### src/rtl/demux_1to2_stream.sv
// Registered 1:2 stream demultiplexer: one valid/ready source is steered per beat
// into one of two single-entry output holding registers, with per-output beat counters.
module demux_1to2_stream #(
    parameter int WIDTH = 8,
    parameter int CNT_W = 16
) (
    input  logic             clk,
    input  logic             rst_n,
    input  logic [WIDTH-1:0] din,
    input  logic             sel,
    input  logic             din_valid,
    output logic             din_ready,
    output logic [WIDTH-1:0] dout_0,
    output logic             dout_0_valid,
    input  logic             dout_0_ready,
    output logic [WIDTH-1:0] dout_1,
    output logic             dout_1_valid,
    input  logic             dout_1_ready,
    output logic [CNT_W-1:0] cnt_0,
    output logic [CNT_W-1:0] cnt_1
);

    typedef enum logic {
        EMPTY = 1'b0,
        FULL  = 1'b1
    } slot_state_t;

    slot_state_t      st0_q, st0_d, st1_q, st1_d;
    logic [WIDTH-1:0] data0_q, data0_d, data1_q, data1_d;
    logic [CNT_W-1:0] cnt0_q, cnt0_d, cnt1_q, cnt1_d;

    logic accept, accept0, accept1, drain0, drain1;

    // Only the addressed slot gates the input, so a stalled consumer never blocks the other.
    assign din_ready = rst_n & (sel ? ((st1_q == EMPTY) | dout_1_ready)
                                    : ((st0_q == EMPTY) | dout_0_ready));
    assign accept    = din_valid & din_ready;
    assign accept0   = accept & ~sel;
    assign accept1   = accept &  sel;
    assign drain0    = (st0_q == FULL) & dout_0_ready;
    assign drain1    = (st1_q == FULL) & dout_1_ready;

    always_comb begin
        // NOTE: every next-state signal gets a default first so no latch is inferred.
        st0_d   = st0_q;
        st1_d   = st1_q;
        data0_d = data0_q;
        data1_d = data1_q;
        cnt0_d  = cnt0_q;
        cnt1_d  = cnt1_q;

        case (st0_q)
            EMPTY: if (accept0) st0_d = FULL;
            FULL:  if (drain0 && !accept0) st0_d = EMPTY;
            default: st0_d = EMPTY;
        endcase

        case (st1_q)
            EMPTY: if (accept1) st1_d = FULL;
            FULL:  if (drain1 && !accept1) st1_d = EMPTY;
            default: st1_d = EMPTY;
        endcase

        // A full slot only accepts when it is also draining, so loading never overwrites a held beat.
        if (accept0) begin
            data0_d = din;
            cnt0_d  = cnt0_q + CNT_W'(1);
        end
        if (accept1) begin
            data1_d = din;
            cnt1_d  = cnt1_q + CNT_W'(1);
        end
    end

    always_ff @(posedge clk) begin
        // NOTE: reset is synchronous; it is sampled at the edge and overrides any transfer.
        if (!rst_n) begin
            st0_q   <= EMPTY;
            st1_q   <= EMPTY;
            data0_q <= '0;
            data1_q <= '0;
            cnt0_q  <= '0;
            cnt1_q  <= '0;
        end else begin
            // NOTE: non-blocking assignments keep all registers updating from pre-edge values.
            st0_q   <= st0_d;
            st1_q   <= st1_d;
            data0_q <= data0_d;
            data1_q <= data1_d;
            cnt0_q  <= cnt0_d;
            cnt1_q  <= cnt1_d;
        end
    end

    assign dout_0       = data0_q;
    assign dout_1       = data1_q;
    assign dout_0_valid = (st0_q == FULL);
    assign dout_1_valid = (st1_q == FULL);
    assign cnt_0        = cnt0_q;
    assign cnt_1        = cnt1_q;

endmodule

### config.mk
export PLATFORM = asap7
export DESIGN_NAME = demux_1to2_stream
export DESIGN_NICKNAME = d
export VERILOG_FILES = /design/src/rtl/demux_1to2_stream.sv
export SDC_FILE = /design/constraint.sdc
export NUM_CORES = 1
export LEC_CHECK = 0
export ABC_CLOCK_PERIOD_IN_PS = 400
export BUFFER_PORTS_ARGS = -buffer_cell BUFx3_ASAP7_75t_R
export CAP_MARGIN = 20
export CORE_MARGIN = 1
export CORE_UTILIZATION = 59
export CORNER = TC
export DETAILED_ROUTE_END_ITERATION = 8
export PLACE_DENSITY = 0.85
export SYNTH_ARGS = -nofsm -noshare
export SYNTH_HDL_FRONTEND = slang
export SYNTH_SLANG_ARGS = --single-unit
### constraint.sdc
# times in ps, capacitances in fF
create_clock -name clk -period 400 [get_ports clk]
set_input_delay 40 -clock clk [delete_from_list [all_inputs] [get_ports clk]]
set_output_delay 40 -clock clk [all_outputs]
set_load 1 [all_outputs]
==> results.txt, run 1 <==
status - completed
clock slew at reported path FFs - 47 ps
Nets - 367
synth-to-layout area growth - 21.9%
first-pass GRT wire length - 1.14 mm
Critical Path End Type - flip-flop
Mapped Area - 36.2 µm²
Total Wirelength - 701 µm
Starting Density - 61.5%
area share of the largest cell type after synthesis - 40.3%
Placer Congestion - 0.589
Detail Route Antenna Nets - 0
Max IR drop VDD - 2.09 mV
clock root buffer - BUFx2
Hold Violations, Final - 0
Slew HR - 71.0%
Yosys Warn Count - 1
clock sinks - 50
Max Clk Rate - 3.81 GHz
DP Wirelength - 532 µm
WS Path Type - reg -> reg
antenna fix cells - 0
dpl cells - 394
initial DRC count - 71
Pwr Density - 6680 nW/µm²
Seq/Total Area, Yosys - 40.3%
unrepaired setup endpoints after global routing - false
drt drc - 0
Yosys cell types - 27
pin count of the biggest net entering global routing - 35
Yosys reg bits - 50
Rows - 28
R2R Setup Slk - 138 ps
Final Cycle Share - 65.6%
gr usage total - 8.87%
Lkg Pwr - 0.0442 µW
critical path cell sequence - OR4x1, OR2x2, OR5x1, OA211x2
area of the core - 58.8 µm²
Synth area leader - DFFHQNx1
Setup-failing EPs final - 0
PostCTS Resize Cnt - 0
Syn Area/Cell - 0.125 µm²
grt total ovfl - 0
CP max stage cell - DFFHQNx1
die width - 9.83 µm
Post-CTS Setup Bufs - 0
CP max stage delay - 79 ps
max cap viols - 0
Mapped Cells - 289
CTS Buffer Depth - 2
Hold Path Class - in -> reg
final hold slack - 5.64 ps
Startpoint Class - flip-flop
Final Skew - 6.74 ps
die area - 96.6 µm²
CP required - 460 ps
CTS HTree Levels - 2
share of layout cells above drive strength 1 - 39.8%
vias - 2,835
total power - 295 µW
crit path max fanout - 6
Least-Margin Pin Slew - 92.8 ps
vias in the first global route - 2,542
Setup TNS Final - 0 ps
fin cells - 410
hold-fix buffers at CTS - 0
syn nets - 303
CTS tree - done
min cycle time layout - 262 ps
Num CTS Buffers - 5
DR WL/cell - 1.71 µm
I/O pins - 65
I/O Buffers - 64
max-slew violation count - 0
worst skew pair latency - 60 ps
Post-synth top flop - DFFHQNx1
Initial DRT Pass Iterations - 4
Data arrival, critical path - 323 ps
Die Ht - 9.83 µm
drt via density - 6.91
top post-synthesis cells by area - DFFHQNx1 (40%), OA211x2 (7.1%), INVx1 (6.5%), AO21x1 (6.0%), AND3x1 (3.9%)
ys async rst share - 0%
[stage by stage]
step	util (%)	setup WS (ps)	instance area (µm²)
global placement	71.8	111	42.2
detailed placement	71.8	109	42.2
global route	75.0	129	44.1
floorplan	-	155	36.2
CTS	74.0	138	43.5
finish	75.0	138	44.1
[placed cells by master, fill, tap and decap left out]
master	n
AO21x1	25
INVx1	54
DFFHQNx1	50
INVx3	2
OR4x1	12
NOR3x1	6
NOR2x1	10
AND4x1	4
BUFx3	65
OA21x2	9
AOI21x1	2
OR3x1	7
BUFx24	2
AND2x2	13
BUFx2	13
AO31x2	2
NAND3x1	1
OA211x2	22
XNOR2x2	7
AOI211x1	2
OR5x1	5
NAND2x1	7
OR2x2	5
OA31x2	1
AND3x1	16
OAI21x1	3
AND5x1	9
[path summary, 6_finish.rpt]
path | depth (start not counted) | to | start
setup reg to reg | 4 | cnt_0[11]$_SDFFE_PN0P_ | cnt_0[3]$_SDFFE_PN0P_
hold / removal | 3 | dout_0_valid$_SDFF_PN0_ | dout_0_ready
hold reg to reg | 1 | cnt_0[12]$_SDFFE_PN0P_ | cnt_0[12]$_SDFFE_PN0P_
setup / recovery | 4 | cnt_0[11]$_SDFFE_PN0P_ | cnt_0[3]$_SDFFE_PN0P_
[cell families (layout without fill, tap and decap cells)]
kind of cell / count (synthesis) / in the layout / synth area share, %
buffers and inverters: 71 / 136 / 10.3
XOR/XNOR: 7 / 7 / 3.10
flip-flops: 50 / 50 / 40.3
AND/OR/NAND/NOR: 95 / 95 / 26.2
AO/OA/AOI/OAI: 66 / 66 / 20.2
[layer usage]
layer / vias to the layer above / GRT usage (%) / wire [µm]
M7: - / 0 / 0
M6: 0 / 0 / 0
M5: 0 / 2.95 / 34
M4: 43 / 3.04 / 74
M3: 196 / 16.4 / 307
M2: 1476 / 21.1 / 284
M1: 1120 / - / -
[synth_stat cells, types with 4 or more instances]
cell type	n
INVx1	54
DFFHQNx1	50
AO21x1	25
OA211x2	22
AND3x1	16
AND2x2	13
BUFx2	12
OR4x1	12
NOR2x1	10
AND5x1	9
OA21x2	9
NAND2x1	7
OR3x1	7
XNOR2x2	7
NOR3x1	6
OR2x2	5
OR5x1	5
AND4x1	4
[state kept, by name (all words and copies together), names as in the netlist]
register / cells
cnt_0: 16
cnt_1: 16
dout_0: 8
dout_0_valid: 1
dout_1: 8
dout_1_valid: 1
[final cells by class]
class	count	area, µm²
inverter	55	2.43
sequential	50	14.6
tap	56	1.63
multi-input combinational	168	17.9
clock buffer	7	1.24
timing repair buffer	73	6.27
fill	300	14.7
clock inverter	1	0.0729
[critical path: cells and delay by family (launching register included)]
family	cells	cell delay (ps)
AO/OA/AOI/OAI	1	39
flip-flops	1	79
AND/OR/NAND/NOR	3	146
[report_power, final]
part | total [µW] | switching [µW] | leakage, µW | internal (µW)
Clock | 114 | 50.7 | 0.00185 | 63.3
Combinational | 28.4 | 13.7 | 0.0313 | 14.7
Sequential | 152 | 1.75 | 0.0110 | 151
Total | 295 | 66.1 | 0.0442 | 229
Note: power is estimated with default switching activity, not from simulation.
==> inputs of run 2 (changes only) <==
==> config.mk (replaced) <==
export PLATFORM = asap7
export DESIGN_NAME = demux_1to2_stream
export DESIGN_NICKNAME = d
export VERILOG_FILES = /design/src/rtl/demux_1to2_stream.sv
export SDC_FILE = /design/constraint.sdc
export NUM_CORES = 1
export LEC_CHECK = 0
export ABC_CLOCK_PERIOD_IN_PS = 250
export BUFFER_PORTS_ARGS = -buffer_cell BUFx3_ASAP7_75t_R
export CAP_MARGIN = 20
export CORE_MARGIN = 1
export CORE_UTILIZATION = 55
export CORNER = TC
export DETAILED_ROUTE_END_ITERATION = 8
export PLACE_DENSITY = 0.8
export SYNTH_ARGS = -nofsm -noshare
export SYNTH_HDL_FRONTEND = slang
export SYNTH_SLANG_ARGS = --single-unit
==> constraint.sdc (replaced) <==
# times in ps, capacitances in fF
create_clock -name clk -period 250 [get_ports clk]
set_input_delay 25 -clock clk [delete_from_list [all_inputs] [get_ports clk]]
set_output_delay 25 -clock clk [all_outputs]
set_load 1 [all_outputs]
==> run 2 against run 1 <==
Compared with the run above: register-to-register slack got worse by 130 ps; wire length grew 9.1%; final cell count up 7.3%; non-clock buffer count grew 28; hold slack worse by 1.5 ps; flip-flop and latch count is the same; critical path depth did not move; sequential share of layout area down 1.7 points.
==> results.txt, run 2 (synthesis gave the netlist of run 1 again) <==
worst setup path endpoint - cnt_1[12]$_SDFFE_PN0P_
clock sinks - 50 (unchanged)
sequential share of power - 50.9% (-0.8 points)
pin count of the biggest net entering global routing - 26 (-26%)
Critical Path End Type - flip-flop
Setup-failing EPs final - 0 (unchanged)
Net Sw Power - 108 µW (+63%)
Nets - 395 (+7.6%)
commonest non-fill, non-tap cells in the layout - BUFx3 (89), INVx1 (54), DFFHQNx1 (50)
CTS tree - done
Total Wirelength - 765 µm (+9.1%)
gr usage total - 9.28% (+0.42 points)
die width - 10.1 µm (+2.8%)
Lkg Pwr - 0.0488 µW (+10%)
Initial DRT Pass Iterations - 3 (-1)
Hold Path Class - in -> reg
CP required - 292 ps (-169 ps)
Setup TNS Final - 0 ps (unchanged)
Detail Route Antenna Nets - 0 (unchanged)
CTS Buffer Depth - 2 (unchanged)
CTS HTree Levels - 2 (unchanged)
Startpoint Class - flip-flop
Clk pwr share - 38.4% (-0.3 points)
DR WL/cell - 1.74 µm (+1.7%)
share of layout cells above drive strength 1 - 44.2% (+4.4 points)
Num CTS Buffers - 5 (unchanged)
max-slew violation count - 0 (unchanged)
clock slew at reported path FFs - 52 ps (+5 ps)
vias in the first global route - 2,729 (+7.4%)
combinational cell fraction of total power - 10.7% (+1.1 points)
I/O Buffers - 64 (unchanged)
R2R Setup Slk - 5 ps (-133 ps)
Pwr Density - 10,300 nW/µm² (+53%)
Pint - 370 µW (+62%)
Fillers - 343 (+14%)
Rows - 29 (+3.6%)
Final Skew - 8.24 ps (+1.49 ps)
grt total ovfl - 0 (unchanged)
depth of the worst register-to-register path - 4 (unchanged)
WS Path Type - reg -> reg
hold depth - 3 (unchanged)
antenna fix cells - 0 (unchanged)
Data arrival, critical path - 287 ps (-36 ps)
switch share - 22.6% (+0.14 points)
unrepaired setup endpoints after global routing - false
Max Clk Rate - 4.08 GHz (+7.0%)
status - completed
drt via density - 6.62 (-4.3%)
I/O pins - 65 (unchanged)
reg2reg start - cnt_1[1]$_SDFFE_PN0P_
fin cells - 440 (+7.3%)
worst skew pair latency - 60 ps (about the same)
commonest non-fill, non-tap cell in the layout - BUFx3
Final Cycle Share - 98.1% (+32 points)
first-pass GRT wire length - 1.23 mm (+8.6%)
max cap viols - 0 (unchanged)
Die Ht - 10.1 µm (+2.8%)
hold-fix buffers at CTS - 12 (+12)
Multi-input gate area - 17.9 µm² (unchanged)
Critical Path Source - cnt_1[1]$_SDFFE_PN0P_
crit path max fanout - 4 (-2)
Post-CTS Setup Bufs - 0 (unchanged)
FF-to-FF End - cnt_1[12]$_SDFFE_PN0P_
min cycle time layout - 245 ps (-17.2 ps)
Least-Margin Pin Slew - 57.4 ps (-35.5 ps)
Max IR drop VDD - 3.58 mV (+71%)
PostCTS Resize Cnt - 0 (unchanged)
Hold Violations, Final - 0 (unchanged)
area occupied by registers - 14.6 µm² (unchanged)
Slew HR - 82.1% (+11 points)
clock root buffer - BUFx2
synth-to-layout area growth - 28.7%
DP Wirelength - 584 µm (+9.7%)
Placer Congestion - 0.599 (+1.6%)
vias - 2,912 (+2.7%)
drt drc - 0 (unchanged)
Starting Density - 57.4% (-4.1 points)
dpl cells - 420 (+6.6%)
initial DRC count - 36 (-49%)
die area - 102 µm² (+5.8%)
area of the core - 63.0 µm² (+7.2%)
-- run 2: cell count changes in the layout (fill, tap and decap cells not counted), sizes merged --
cell,before,now
BUF,80,108
-- run 2: area by class of cell --
cell class / instances / area share [%]
Clock buffer: 7 / 2.66
Clock inverter: 1 / 0.157
Inverter: 55 / 5.23
Multi-Input combinational cell: 168 / 38.4
Sequential cell: 50 / 31.3
Tap cell: 58 / 3.63
Timing Repair Buffer: 101 / 18.6
-- run 2: worst min-delay path by stage --
stage                  from                       to  slack, ps
3_5_place_dp         din[5]   dout_1[5]$_SDFFE_PN0P_         61
5_1_grt              din[5]   dout_1[5]$_SDFFE_PN0P_          2
3_3_place_gp   dout_0_ready  dout_0_valid$_SDFF_PN0_         60
2_1_floorplan  dout_0_ready  dout_0_valid$_SDFF_PN0_         41
4_1_cts              din[7]   dout_1[7]$_SDFFE_PN0P_          5
6_report             din[2]   dout_0[2]$_SDFFE_PN0P_          4
-- run 2: worst max-delay path, cell delays in order, from the launching register on --
cell,delay [ps]
DFFHQNx1,78
OR4x1,56
OR2x2,35
OR4x1,41
AOI211x1,16
-- run 2: through the flow --
stage / worst slack [ps] / power [µW] / cell area [µm²] / hold slack (ps) / utilization [%]
5_1_grt: 1.85 / 485 / 46.6 / 1.66 / 73.9
6_report: 4.76 / 477 / 46.6 / 4.19 / 73.9
2_1_floorplan: 5.02 / 285 / 36.2 / 41.3 / -
3_3_place_gp: 11.7 / 302 / 44.4 / 60.3 / 70.4
4_1_cts: 6.32 / 477 / 46.6 / 4.60 / 73.9
3_5_place_dp: 9.88 / 302 / 44.4 / 60.6 / 70.4
-- run 2: metal layers --
layer / track usage [%] / wire length, µm
M2: 20.8 / 284
M3: 18.2 / 352
M4: 3.28 / 95
M5: 2.92 / 33
M6: 0 / 0
M7: 0 / 0
-- run 2: power by group through the flow --
stage                     clock network, µW  registers, µW  logic, µW
after global placement                    0            254       47.7
after CTS                               183            243       51.4
final                                   183            243       51.2
after floorplan                           0            254       30.1
after global routing                    188            243       53.6
after detailed placement                  0            254       47.9
